## config.mk

```make
export PLATFORM = asap7
export DESIGN_NAME = sd_lane_deserializer
export DESIGN_NICKNAME = d
export VERILOG_FILES = /design/src/rtl/sd_lane_deserializer.sv
export SDC_FILE = /design/constraint.sdc
export NUM_CORES = 1
export LEC_CHECK = 0
export BUFFER_PORTS_ARGS = -buffer_cell BUFx2_ASAP7_75t_R
export CAP_MARGIN = 20
export CORE_ASPECT_RATIO = 0.75
export CORE_MARGIN = 1
export CORE_UTILIZATION = 60
export CORNER = TC
export CTS_CLUSTER_DIAMETER = 15
export CTS_CLUSTER_SIZE = 25
export DETAILED_ROUTE_END_ITERATION = 10
export GPL_ROUTABILITY_DRIVEN = 0
export GPL_TIMING_DRIVEN = 1
export PLACE_DENSITY = 0.81
export RECOVER_POWER = 25
export SLEW_MARGIN = 20
export SYNTH_ARGS = -nofsm -noshare
export SYNTH_HDL_FRONTEND = slang
export SYNTH_SLANG_ARGS = --single-unit
```

## constraint.sdc

```tcl
# times in ps, capacitances in fF
create_clock -name clk -period 774 [get_ports clk]
set_input_delay 193.5 -clock clk [delete_from_list [all_inputs] [get_ports clk]]
set_output_delay 193.5 -clock clk [all_outputs]
set_load 2 [all_outputs]
```

## src/rtl/sd_lane_deserializer.sv

```systemverilog
// Multi-lane serial frame receiver: start bit, framesize data bits per lane, optional CRC16, end bit.
// Optional per-lane CRC16 check is built when macro SD_DESER_CRC16_EN is defined.
module sd_lane_deserializer #(
  parameter int BITS         = 32,
  parameter int BITS_COUNTER = 8,
  parameter int LANES        = 4
) (
  input  logic                    clk,
  input  logic                    reset,
  input  logic                    enable,
  input  logic                    start,
  input  logic                    wide,
  input  logic [BITS_COUNTER-1:0] framesize,
  input  logic [LANES-1:0]        in,
  output logic [BITS-1:0]         out,
  output logic                    out_valid,
  input  logic                    out_ready,
  output logic                    busy,
  output logic                    frame_err,
  output logic                    crc_err
);

`ifdef SD_DESER_CRC16_EN
  typedef enum logic [2:0] {
    IDLE = 3'd0, WAIT_START = 3'd1, DATA = 3'd2, CRC = 3'd3, END = 3'd4, DONE = 3'd5
  } state_t;
  localparam state_t AFTER_DATA = CRC;
`else
  typedef enum logic [2:0] {
    IDLE = 3'd0, WAIT_START = 3'd1, DATA = 3'd2, END = 3'd3, DONE = 3'd4
  } state_t;
  localparam state_t AFTER_DATA = END;
`endif

  state_t                  state;
  logic                    wide_r;
  logic [BITS_COUNTER-1:0] fs_r;
  logic [BITS_COUNTER-1:0] counter;
  logic [BITS_COUNTER-1:0] counter_next;
  logic [LANES-1:0]        active;
  logic [BITS-1:0]         shifted;

  // Active-lane mask, next counter value and next shift-register contents
  always_comb begin
    active       = wide_r ? {LANES{1'b1}} : LANES'(1);
    counter_next = counter + BITS_COUNTER'(1);
    if (wide_r) begin
      shifted = {out[BITS-LANES-1:0], in};
    end else begin
      shifted = {out[BITS-2:0], in[0]};
    end
  end

`ifdef SD_DESER_CRC16_EN
  logic [15:0] crc [LANES];
  logic [3:0]  crc_cnt;
  logic        crc_mis;

  function automatic logic [15:0] crc16_step(input logic [15:0] c, input logic b);
    return {c[14:0], 1'b0} ^ ((c[15] ^ b) ? 16'h1021 : 16'h0000);
  endfunction

  // Any active lane whose received CRC bit disagrees with its computed MSB
  always_comb begin
    crc_mis = 1'b0;
    for (int l = 0; l < LANES; l++) begin
      if (active[l] && (in[l] != crc[l][15])) begin
        crc_mis = 1'b1;
      end else begin
        crc_mis = crc_mis;
      end
    end
  end

  // Per-lane CRC accumulation over data, then MSB-first comparison against the received CRC
  always_ff @(posedge clk) begin
    if (reset) begin
      for (int l = 0; l < LANES; l++) crc[l] <= 16'h0000;
      crc_cnt <= 4'd0;
      crc_err <= 1'b0;
    end else if (state == IDLE && start) begin
      for (int l = 0; l < LANES; l++) crc[l] <= 16'h0000;
      crc_cnt <= 4'd0;
      crc_err <= 1'b0;
    end else if (enable && state == DATA) begin
      for (int l = 0; l < LANES; l++) crc[l] <= crc16_step(crc[l], in[l]);
    end else if (enable && state == CRC) begin
      for (int l = 0; l < LANES; l++) crc[l] <= {crc[l][14:0], 1'b0};
      crc_cnt <= crc_cnt + 4'd1;
      if (crc_mis) crc_err <= 1'b1;
    end
  end
`else
  assign crc_err = 1'b0;
`endif

  // Frame sequencer with registered out/out_valid/busy/frame_err
  always_ff @(posedge clk) begin
    if (reset) begin
      state     <= IDLE;
      wide_r    <= 1'b0;
      fs_r      <= '0;
      counter   <= '0;
      out       <= '0;
      out_valid <= 1'b0;
      busy      <= 1'b0;
      frame_err <= 1'b0;
    end else begin
      case (state)
        IDLE: begin
          if (start) begin
            wide_r    <= wide;
            fs_r      <= framesize;
            counter   <= '0;
            out       <= '0;
            frame_err <= 1'b0;
            busy      <= 1'b1;
            state     <= WAIT_START;
          end
        end
        WAIT_START: begin
          if (enable && ((in & active) == '0)) begin
            state <= (fs_r == '0) ? AFTER_DATA : DATA;
          end
        end
        DATA: begin
          if (enable) begin
            out     <= shifted;
            counter <= counter_next;
            if (counter_next == fs_r) state <= AFTER_DATA;
          end
        end
`ifdef SD_DESER_CRC16_EN
        CRC: begin
          if (enable && crc_cnt == 4'd15) state <= END;
        end
`endif
        END: begin
          if (enable) begin
            frame_err <= ((in & active) != active);
            out_valid <= 1'b1;
            state     <= DONE;
          end
        end
        DONE: begin
          // Handshake deliberately ignores enable
          if (out_ready) begin
            out_valid <= 1'b0;
            busy      <= 1'b0;
            state     <= IDLE;
          end
        end
        default: begin
          state     <= IDLE;
          out_valid <= 1'b0;
          busy      <= 1'b0;
        end
      endcase
    end
  end

endmodule
```

=== Word-level counts from Yosys, hierarchy flattened ===
Index checks and enable logic that the tools add are counted.

* Eq/ne operators: 12
* $add $sub $neg: 1
* Mux-type cells: 24
* Bitwise operators: 3
* Reduce and logical (&&, ||, !) cells: 14

{| class="wikitable"
|+ Operators by type and width
! operator !! count
|-
| two-way mux 32 bit || 3
|-
| one-hot mux 32 bit (2 select lines) || 1
|-
| two-way mux 3 bit || 6
|-
| two-way mux 8 bit || 2
|-
| one-hot mux 8 bit (2 select lines) || 1
|-
| one-hot mux 3 bit (5 select lines) || 1
|-
| inequality test 2 bit, second input constant || 6
|-
| AND reduction 3 bit || 4
|-
| adder 8 x 1 -> 8 bit, second input constant || 1
|-
| equality test 8 bit || 1
|-
| zero test 8 bit || 1
|-
| equality test 3 x 2 -> 1 bit, second input constant || 2
|-
| two-way mux 1 bit || 6
|-
| one-hot mux 1 bit (3 select lines) || 2
|-
| AND reduction 6 bit || 1
|-
| OR reduction 3 bit || 2
|-
| AND 4 bit || 1
|-
| zero test 4 bit || 1
|-
| two-way mux 4 bit || 1
|-
| inequality test 4 bit || 1
|-
| nonzero test 2 bit || 2
|-
| equality test 3 x 1 -> 1 bit, second input constant || 1
|-
| equality test 3 bit, second input constant || 1
|-
| zero test 3 bit || 1
|-
| 4 further kinds || 5
|}

* Output and inout port bits: 36
* Register bits: 55
* Input port bits: 18
* Word-level logic and storage cells: 62

=== Logic depth before layout (Yosys ltp) ===
Gate-level depths: netlist of the first run.

* Depth in word-level cells: 6
* Depth in mapped cells: 8
* Gate-level depth less buffers: 6

=== Worst setup path before layout of the first run ===
Ideal clock, no wire load.

* Path kind: input to register
* Start: input in[1]
* End: register state[0]
* Path buffers: 0
* Stages: 6
* Data arrival time: 360.5 ps
* Setup time: 21.5 ps
* Slack: 392.0 ps
* Cell sequence: OR3x1 > AO211x2 > OA211x2 > AO21x1 > OR4x1 > AOI21x1

* Cells in the longest elaborated chain, start to end: 5

{| class="wikitable"
|+ Ends and longest elaborated chain
! item !! line !! text
|-
| start: declaration || 14 || <nowiki>input logic [LANES-1:0] in,</nowiki>
|-
| AND 4 bit || 122 || <nowiki>if (enable && ((in & active) == '0)) begin</nowiki>
|-
| zero test 4 bit || 122 ||
|-
| logical AND 1 bit || 122 ||
|-
| inequality test 2 bit (no source line) || n/a ||
|-
| AND reduction 6 bit (no source line) || n/a ||
|-
| end signal: assignment || 123 || <nowiki>state <= (fs_r == '0) ? AFTER_DATA : DATA;</nowiki>
|-
| end: declaration || 35 || <nowiki>state_t state;</nowiki>
|}

No other way between the ends.
A chain may end at the register's enable or synchronous reset.

=== Worst setup path after layout of the first run ===
* Start: input reset
* End: register fs_r[4]

{| class="wikitable"
|+ RTL lines
! item !! line !! text
|-
| start: declaration || 9 || <nowiki>input logic reset,</nowiki>
|-
| end signal: assignment || 113 || <nowiki>fs_r <= framesize;</nowiki>
|-
| end: declaration || 37 || <nowiki>logic [BITS_COUNTER-1:0] fs_r;</nowiki>
|}

No word-level cell between the ends.

==> reports/metrics.csv, run 1 <==
stage,metric,value,unit
status,status,"complete, no violations",
clock_network,post-cts resize count,0,
critical_path,CP Launch Type,input pin,
synth,post-synth top area share,34.4,%
global_routing,largest net degree at the start of global routing,47,
power,Psw,0.0977,mW
timing,max frequency,2420,MHz
critical_path,R2R cell count,6,
synth,top_reg_cell synth,DFFHQNx1,
critical_path,R2R Setup Slk,418,ps
clock_network,clock tree buffer depth,2,
run,MaxCap Viol Count,0,
global_routing,GR peak layer,M2,
synth,Yosys reg bits,55,
timing,Tmin final,413,ps
timing,Min Hold Slack,69.6,ps
min_path,Worst Hold Path Cells,2,
critical_path,CP endpoint kind,flip-flop,
critical_path,CP arrival,471,ps
timing,Worst Tran Pin Value,276,ps
synth,Unique masters post-synth,25,
timing,Final Cycle Share,53.4,%
timing,setup violators final,0,
route,DR vias,3458,
timing,Setup Skew,6.92,ps
power,power share of the clock group,14.4,%
route,routed length per instance,1.75,um
route,DRT Pass-1 Iters,3,
timing,Fin. Hold Viols,0,
route,DR DRC count,0,
clock_network,H-tree depth,2,
global_routing,grt ovf,0,
clock_network,clock transition at the registers of the reported paths,50,ps
clock_network,CTS tree,done,
timing,setup repair after global routing missed its margin,false,
global_routing,routing usage on M4,2.91,%
route,Antenna Nets Post-Route,0,
synth,Mapped Nets,425,
global_routing,global-route M3 utilization,17.0,%
synth,Post-Syn Instances,407,
power,Internal Power,0.172,mW
synth,post-synthesis cell area,46.7,um^2
global_routing,Total Routing Usage GR,9.27,%
layout,Syn-to-layout area delta,9.87,%
place,I/O Buffers,52,
power,Sw Share,36.2,%
global_routing,vias in the first global route,3112,
critical_path,r2r startpoint,state[1]$_SDFFE_PP0P_,
timing,Max-slew headroom,13.8,%
synth,ranking of synthesized cells by area,"DFFHQNx1 34%, OR3x1 9.6%, AO21x1 7.9%",
synth,ys async rst share,0,%
synth,Post-Syn Area per Cell,0.115,um^2
power,leakage power,49.1,nW
clock_network,Post-CTS Setup Bufs,0,
die,I/O pin count,54,
layout,Layout Nets,462,
power,part of the power in registers,41.9,%
synth,"Seq/Total Area, Yosys",34.4,%
route,final wirelength,872,um
clock_network,Hold Buf Count CTS,0,
global_routing,first-pass GRT wire length,1430,um
layout,# fillers,405,
die,Cell Rows,27,
clock_network,cts bufs inserted,5,
min_path,min-delay src,out[1]$_SDFFE_PP0P_,
die,core area,74.0,um^2
clock_network,clk root buf,BUFx2,
route,post-DR vias/cell,6.93,
power,combinational power share,43.6,%
critical_path,CP Max Fanout,46,
layout,diodes inserted,0,
critical_path,kind of critical path,in2reg,
timing,Slew Limit Fails,0,
clock_network,# clock sinks,55,
timing,post-route setup TNS,0,ps
synth,most frequent cell after synthesis,DFFHQNx1,
synth,number of synthesis warnings,1,
clock_network,worst skew pair latency,60,ps
synth,Yosys top cell by area,DFFHQNx1,
power,overall power,0.270,mW
power,Worst VDD drop,0.00232,V
place,hpwl dp,597,um
die,Vert. Die Dim,9.64,um
die,Starting Density,63.1,%
critical_path,worst reg2reg endpoint,counter[3]$_SDFFE_PP0P_,
critical_path,CP required,832,ps
die,Die Wd,12.2,um
layout,layout cell share with drive strength beyond 1,35.3,%
route,First DRT Iteration DRCs,126,
min_path,WHS Endpoint,out[1]$_SDFFE_PP0P_,
die,Die ar.,117,um^2
power,Cell Pwr Density,5260,mW/mm^2
global_routing,grt M2 use,23.5,%
synth,synth cell count leaders,"55 x DFFHQNx1, 53 x INVx1, 51 x OR3x1",
min_path,Min-Delay Path Class,reg2reg,
worst max-delay path: stages:
cell     delay (ps)
BUFx2            13
BUFx2           110
INVx1            78
OA211x2          67
layout make-up:
type                            instances  area [um^2]  area share, %
Tie cell                                1       0.0437         0.0853
Tap cell                               54         1.57           3.07
Inverter                               53         2.32           4.52
Timing Repair Buffer                   57         4.33           8.44
Multi-Input combinational cell        271         26.3           51.3
Sequential cell                        55         16.0           31.3
Clock buffer                            8        0.671           1.31
sequential cells by signal, summed over array words and instances (netlist names):
name / flops
fs_r: 8
frame_err: 1
counter: 8
wide_r: 1
out: 32
out_valid: 1
state: 3
busy: 1
cell usage in the layout, fill, tap and decap left out, drive strengths merged, types with 3 or more instances in the layout:
master,Yosys,layout
BUF,27,65
NOR2,33,33
XOR2,7,7
DFFHQN,55,55
OR4,6,6
OA211,12,12
AND3,3,3
INV,53,53
OR3,51,51
AND2,28,28
XNOR2,4,4
OA21,35,35
AOI21,13,13
OR2,6,6
AO21,42,42
NAND2,22,22
AND4,3,3
power groups by stage:
stage / Sequential, mW / Clock [mW] / Combinational (mW)
after floorplan: 0.109 / 0 / 0.114
after global placement: 0.117 / 0 / 0.114
after detailed placement: 0.117 / 0 / 0.115
after CTS: 0.113 / 0.0389 / 0.116
after global routing: 0.114 / 0.0410 / 0.123
final: 0.113 / 0.0389 / 0.118
worst max path at each step:
| stage | start | end | slack [ps] | cells after the start |
|---|---|---|---|---|
| 6_report | reset | fs_r[4]$_SDFFE_PP0P_ | 361 | 4 |
| 5_1_grt | reset | fs_r[5]$_SDFFE_PP0P_ | 356 | 4 |
| 4_1_cts | enable | counter[3]$_SDFFE_PP0P_ | 391 | 8 |
| 3_5_place_dp | enable | counter[3]$_SDFFE_PP0P_ | 331 | 8 |
| 3_3_place_gp | start | wide_r$_SDFFE_PP0P_ | 334 | 4 |
| 2_1_floorplan | in[1] | state[0]$_SDFFE_PP0P_ | 392 | 6 |
layer usage:
layer  routed length, um  vias to the layer above  share of wire (%)
M7                     0                        -                  0
M3                   379                      208                 43
M2                   384                     1813                 44
M1                     -                     1407                  -
M6                     0                        0                  0
M4                    91                       30                 10
M5                    17                        0                1.9
through the flow:
stage                     worst slack (ps)  instances  utilization (%)  cell area (um^2)
after floorplan                        392        407                -              46.7
after global placement                 334        489             68.0              50.3
after detailed placement               331        489             68.0              50.3
after CTS                              391        497             68.9              51.0
after global routing                   356        499             69.3              51.3
final                                  361        499             69.3              51.3
cell families (layout without fill, tap and decap cells):
kind of cell	after synthesis	in the layout	share of synthesized area, %
buffers and inverters	80	118	9.18
other	1	1	0.0937
xor gates and xnor gates	11	11	3.81
AOI/OAI and AO/OA	106	106	23.2
and+or+nand+nor	154	154	29.4
DFF	55	55	34.4
No activity file was read; power rests on OpenSTA's default activity.
==> run 2, diff against run 1 <==
--- a/config.mk
+++ b/config.mk
@@ -9,14 +9,14 @@
 export CAP_MARGIN = 20
 export CORE_ASPECT_RATIO = 0.75
 export CORE_MARGIN = 1
-export CORE_UTILIZATION = 60
+export CORE_UTILIZATION = 52
 export CORNER = TC
 export CTS_CLUSTER_DIAMETER = 15
 export CTS_CLUSTER_SIZE = 25
 export DETAILED_ROUTE_END_ITERATION = 10
 export GPL_ROUTABILITY_DRIVEN = 0
 export GPL_TIMING_DRIVEN = 1
-export PLACE_DENSITY = 0.81
+export PLACE_DENSITY = 0.74
 export RECOVER_POWER = 25
 export SLEW_MARGIN = 20
 export SYNTH_ARGS = -nofsm -noshare
==> constraint.sdc (replaced) <==
# times in ps, capacitances in fF
create_clock -name clk -period 380 [get_ports clk]
set_input_delay 95 -clock clk [delete_from_list [all_inputs] [get_ports clk]]
set_output_delay 95 -clock clk [all_outputs]
set_load 2 [all_outputs]
==> run 2 against run 1 <==
Against the previous run:
- cell count grew 2.0%
- global-route usage shrank 0.81 points
- clock skew shrank 3.3 ps
- highest routed layer unchanged
- worst hold slack lost 20 ps
- worst setup slack lost 310 ps
- largest cell class unchanged
==> reports/metrics.csv, run 2 (synthesis results as in run 1) <==
stage,metric,value,unit
status,status,"complete, no violations",
timing,max frequency,3080,MHz
critical_path,Most Frequent Cell on Critical Path,OR4x1,
clock_network,CTS tree,done,
critical_path,CP required,426,ps
route,Antenna Nets Post-Route,0,
place,I/O Buffers,52,
timing,Slew Limit Fails,0,
critical_path,Setup crit start,counter[0]$_SDFFE_PP0P_,
layout,most frequent cells in the layout,"55 x DFFHQNx1, 55 x BUFx2, 53 x INVx1, 51 x OR3x1, 42 x AO21x1",
critical_path,Slowest cell on crit path,DFFHQNx1,
clock_network,# clock sinks,55,
critical_path,worst-path cell chain,OR5x1 > OR3x1 > XNOR2x1 > OR4x1 > OR4x1 > AOI21x1,
route,DRT Pass-1 Iters,3,
timing,post-route setup TNS,0,ps
clock_network,Post-CTS Setup Bufs,0,
timing,Tmin final,324,ps
global_routing,vias in the first global route,3256,
clock_network,post-cts resize count,0,
layout,Syn-to-layout area delta,11.3,%
global_routing,largest net degree at the start of global routing,42,
clock_network,clock transition at the registers of the reported paths,32,ps
clock_network,H-tree depth,2,
clock_network,clock tree buffer depth,2,
critical_path,r2r startpoint,counter[0]$_SDFFE_PP0P_,
timing,Final Cycle Share,85.3,%
layout,max reg flops,32,
critical_path,CP arrival,370,ps
layout,Layout Nets,466,
die,core area,88.4,um^2
route,routed length per instance,1.77,um
route,DR vias,3487,
timing,setup repair after global routing missed its margin,false,
die,Die ar.,132,um^2
clock_network,clk root buf,BUFx4,
critical_path,"Largest stage delay, worst path",76,ps
critical_path,CP Launch Type,flip-flop,
timing,Setup Skew,3.64,ps
die,Die Wd,12.9,um
clock_network,cts bufs inserted,5,
timing,setup violators final,0,
die,Vert. Die Dim,10.2,um
power,Worst VDD drop,0.00483,V
layout,Regs by FF count,"out (32), counter (8), fs_r (8)",
critical_path,CP Max Fanout,7,
route,First DRT Iteration DRCs,109,
layout,diodes inserted,0,
power,Cell Pwr Density,10900,mW/mm^2
die,I/O pin count,54,
die,Starting Density,52.8,%
min_path,min-delay src,reset,
die,Cell Rows,30,
route,final wirelength,903,um
global_routing,first-pass GRT wire length,1460,um
min_path,Min-Delay Path Class,in2reg,
place,hpwl dp,619,um
layout,layout cell share with drive strength beyond 1,35.9,%
clock_network,worst skew pair latency,60,ps
run,MaxCap Viol Count,0,
timing,Fin. Hold Viols,0,
power,overall power,0.568,mW
timing,Max-slew headroom,58.2,%
clock_network,Hold Buf Count CTS,0,
global_routing,Total Routing Usage GR,8.46,%
timing,Worst Tran Pin Value,134,ps
critical_path,CP endpoint kind,flip-flop,
route,DR DRC count,0,
global_routing,grt ovf,0,
power,leakage power,49.7,nW
route,post-DR vias/cell,6.85,
layout,register with the most flip-flops,out,
critical_path,kind of critical path,reg2reg,
[run 2: metal layers]
layer / global-route usage [%] / wire (um) / vias to the layer above
M1: - / - / 1415
M2: 20.6 / 381 / 1849
M3: 15.8 / 412 / 186
M7: 0 / 0 / -
M6: 0 / 0 / 0
M5: 2.56 / 31 / 0
M4: 2.37 / 77 / 37
[run 2: area by class of cell]
type	instances	area [um^2]
multi-input cells	271	26.3
tie cells	1	0.0437
inverters	53	2.32
clock buffers	6	0.714
well taps	60	1.75
flip-flops and latches	55	16.0
fillers	494	36.4
clock inverters	2	0.175
repair buffers	61	4.59
[run 2: worst paths after layout]
check	end	slack, ps	depth (start not counted)
worst max-delay path	state[0]$_SDFFE_PP0P_	56	6
worst min-delay path	out_valid$_SDFFE_PP0P_	50	2
worst max register to register	state[0]$_SDFFE_PP0P_	56	6
worst min register to register	out_valid$_SDFFE_PP0P_	70	2
[run 2: power by group]
group          switching (mW)  internal (mW)
registers              0.0236          0.200
logic                   0.123          0.124
clock network          0.0583         0.0379
total                   0.205          0.363
[run 2: metrics by stage]
step / utilization [%] / worst slack, ps / hold WS, ps / cells / cell area (um^2)
floorplan: - / 73.7 / 66.6 / 407 / 46.7
CTS: 58.8 / 57.9 / 50.3 / 509 / 52.0
finish: 58.8 / 55.8 / 49.9 / 509 / 51.9
detailed placement: 57.8 / 55.6 / 70.2 / 501 / 51.1
global placement: 57.8 / 58.5 / 68.7 / 501 / 51.1
global route: 58.8 / 50.6 / 49.9 / 509 / 51.9
[run 2: worst max-delay path, delay by kind of cell, from the launching register on]
kind	cells	cell delay, ps
simple gates	4	195
flops	1	76
xor+xnor	1	25
compound gates	1	13
==> run 3, diff against run 2 <==
--- a/config.mk
+++ b/config.mk
@@ -5,6 +5,7 @@
 export SDC_FILE = /design/constraint.sdc
 export NUM_CORES = 1
 export LEC_CHECK = 0
+export ABC_AREA = 1
 export BUFFER_PORTS_ARGS = -buffer_cell BUFx2_ASAP7_75t_R
 export CAP_MARGIN = 20
 export CORE_ASPECT_RATIO = 0.75
==> run 3 against run 2 <==
Against the previous run:
- worst setup slack improved by 0.64 ps
- wire length shrank 1.0%
- combinational power fell by 8.5%
- synthesized cell count up 3.4%
- critical path depth grew 5
- non-clock buffer count shrank 2
==> reports/metrics.csv, run 3 <==
stage,metric,value,unit
route,routed length per instance,1.71,um
critical_path,R2R cell count,11,
die,Die ar.,134,um^2
clock_network,post-cts resize count,0,
route,DR vias,3543,
synth,ys async rst share,0,%
timing,Tmin final,324,ps
critical_path,CP Max Fanout,8,
die,Die Wd,13.1,um
timing,max frequency,3090,MHz
critical_path,r2r startpoint,counter[0]$_SDFFE_PP0P_,
timing,setup violators final,0,
die,Starting Density,53.5,%
critical_path,CP arrival,371,ps
route,Antenna Nets Post-Route,0,
timing,Fin. Hold Viols,0,
global_routing,first-pass GRT wire length,1500,um
global_routing,Total Routing Usage GR,8.42,%
min_path,WHS Endpoint,out_valid$_SDFFE_PP0P_,
clock_network,worst skew pair latency,59,ps
timing,Max-slew headroom,58.1,%
min_path,Worst Hold Path Cells,2,
die,Cell Rows,30,
critical_path,worst-path cell chain,NOR2x2 > NAND2x2 > INVx2 > NAND2x2 > NAND2x1 > XOR2x2 > NOR2x1 > NAND3x1 > AOI21x1 > NAND2x1 > AOI21x1,
timing,min setup slack post-route,56.4,ps
clock_network,H-tree depth,2,
timing,post-route setup TNS,0,ps
layout,Regs by FF count,"out (32), counter (8), fs_r (8)",
clock_network,Hold Buf Count CTS,0,
critical_path,CP required,428,ps
global_routing,largest net degree at the start of global routing,60,
die,core area,89.2,um^2
synth,synth cell count leaders,"64 x AO21x1, 63 x INVx1, 55 x DFFHQNx1",
synth,ranking of synthesized cells by area,"DFFHQNx1 34%, AO21x1 12%, AND2x2 8.1%",
place,hpwl dp,647,um
route,DRT Pass-1 Iters,3,
synth,Post-Syn Instances,421,
timing,setup repair after global routing missed its margin,false,
layout,max reg flops,32,
min_path,min-delay src,reset,
critical_path,R2R Setup Slk,56,ps
min_path,Min-Delay Path Class,in2reg,
run,MaxCap Viol Count,0,
critical_path,Setup crit start,counter[0]$_SDFFE_PP0P_,
layout,Layout Nets,479,
synth,top_reg_cell synth,DFFHQNx1,
synth,"Seq/Total Area, Yosys",33.6,%
layout,layout cell share with drive strength beyond 1,32.0,%
layout,register with the most flip-flops,out,
synth,Unique masters post-synth,29,
clock_network,cts bufs inserted,5,
synth,post-synth top area share,33.6,%
place,I/O Buffers,52,
layout,most frequent cells in the layout,"64 x AO21x1, 63 x INVx1, 56 x BUFx2, 54 x DFFHQNx1, 44 x AND2x2",
power,Cell Pwr Density,10500,mW/mm^2
clock_network,CTS tree,done,
timing,Worst Tran Pin Value,134,ps
power,Worst VDD drop,0.00426,V
critical_path,CP Launch Type,flip-flop,
global_routing,grt ovf,0,
critical_path,kind of critical path,reg2reg,
clock_network,clk root buf,BUFx4,
clock_network,clock transition at the registers of the reported paths,30,ps
timing,Slew Limit Fails,0,
route,final wirelength,894,um
layout,"most common cell after layout, fill and taps aside",AO21x1,
clock_network,Post-CTS Setup Bufs,0,
synth,Post-Syn Area per Cell,0.113,um^2
critical_path,worst reg2reg endpoint,state[0]$_SDFFE_PP0P_,
timing,Setup Skew,3.87,ps
critical_path,Slowest cell on crit path,DFFHQNx1,
layout,Syn-to-layout area delta,11.5,%
clock_network,clock tree buffer depth,2,
route,post-DR vias/cell,6.79,
synth,most frequent cell after synthesis,AO21x1,
timing,Final Cycle Share,85.2,%
die,I/O pin count,54,
clock_network,# clock sinks,55,
place,worst slack at placement,55.2,ps
critical_path,"Largest stage delay, worst path",80,ps
synth,post-synthesis cell area,47.7,um^2
global_routing,vias in the first global route,3252,
status,status,"complete, no violations",
synth,Yosys reg bits,55,
die,Vert. Die Dim,10.3,um
power,leakage power,52.0,nW
synth,number of synthesis warnings,1,
layout,# fillers,515,
route,First DRT Iteration DRCs,53,
synth,Mapped Nets,439,
synth,Yosys top cell by area,DFFHQNx1,
route,DR DRC count,0,
critical_path,CP endpoint kind,flip-flop,
layout,diodes inserted,0,
layout,Finished Core Util,59.6,%
## run 3: worst max path at each step
stage	end	slack, ps	depth (start not counted)
floorplan	state[0]$_SDFFE_PP0P_	83	11
global placement	state[0]$_SDFFE_PP0P_	59	11
detailed placement	state[0]$_SDFFE_PP0P_	55	11
CTS	state[0]$_SDFFE_PP0P_	57	11
global route	state[0]$_SDFFE_PP0P_	37	11
finish	state[0]$_SDFFE_PP0P_	56	11
## run 3: worst max-delay path, delay by kind of cell, from the launching register on
family	cells	cell delay, ps
AO/OA/AOI/OAI	2	32
XOR/XNOR	1	33
buffers and inverters	1	15
flip-flops	1	80
AND/OR/NAND/NOR	7	148
## run 3: final cells by class
type | instances | area, um^2 | share of cell area, %
clock buffers | 8 | 1.09 | 2.06
inverters | 65 | 2.87 | 5.40
multi-input cells | 274 | 26.8 | 50.5
flip-flops and latches | 55 | 16.1 | 30.2
well taps | 60 | 1.75 | 3.29
tie cells | 1 | 0.0437 | 0.0822
repair buffers | 59 | 4.55 | 8.55
## run 3: report_power, final
group	switching, mW	leakage [nW]	internal (mW)	total (mW)
Clock	0.0539	1.45	0.0553	0.109
Sequential	0.0182	12.2	0.204	0.222
Combinational	0.137	38.3	0.0897	0.227
Total	0.210	52.0	0.349	0.559
## run 3: kinds of logic (layout without fill, tap and decap cells)
group / count (synthesis) / in the layout / share of synthesized area (%)
AO/OA/AOI/OAI: 118 / 118 / 24.8
flip-flops: 55 / 55 / 33.6
AND/OR/NAND/NOR: 147 / 147 / 28.4
buffers and inverters: 91 / 132 / 10.0
XOR/XNOR: 9 / 9 / 3.09
other: 1 / 1 / 0.0917
## run 3: per-stage QoR
step | hold slack [ps] | total power [mW] | cells | cell area, um^2
2_1_floorplan | 71.3 | 0.430 | 421 | 47.7
3_3_place_gp | 69.1 | 0.455 | 514 | 52.1
3_5_place_dp | 71.2 | 0.458 | 514 | 52.1
4_1_cts | 51.0 | 0.561 | 522 | 53.2
5_1_grt | 49.2 | 0.577 | 522 | 53.2
6_report | 50.5 | 0.559 | 522 | 53.2
## run 3: metal layers
layer | wire [um] | track usage (%) | part of all wire [%] | up-vias
M1 | - | - | - | 1431
M6 | 0 | 0 | 0 | 0
M2 | 394 | 22.7 | 44 | 1880
M5 | 19 | 1.64 | 2.1 | 0
M3 | 389 | 14.5 | 44 | 197
M4 | 91 | 2.57 | 10 | 35
M7 | 0 | 0 | 0 | -
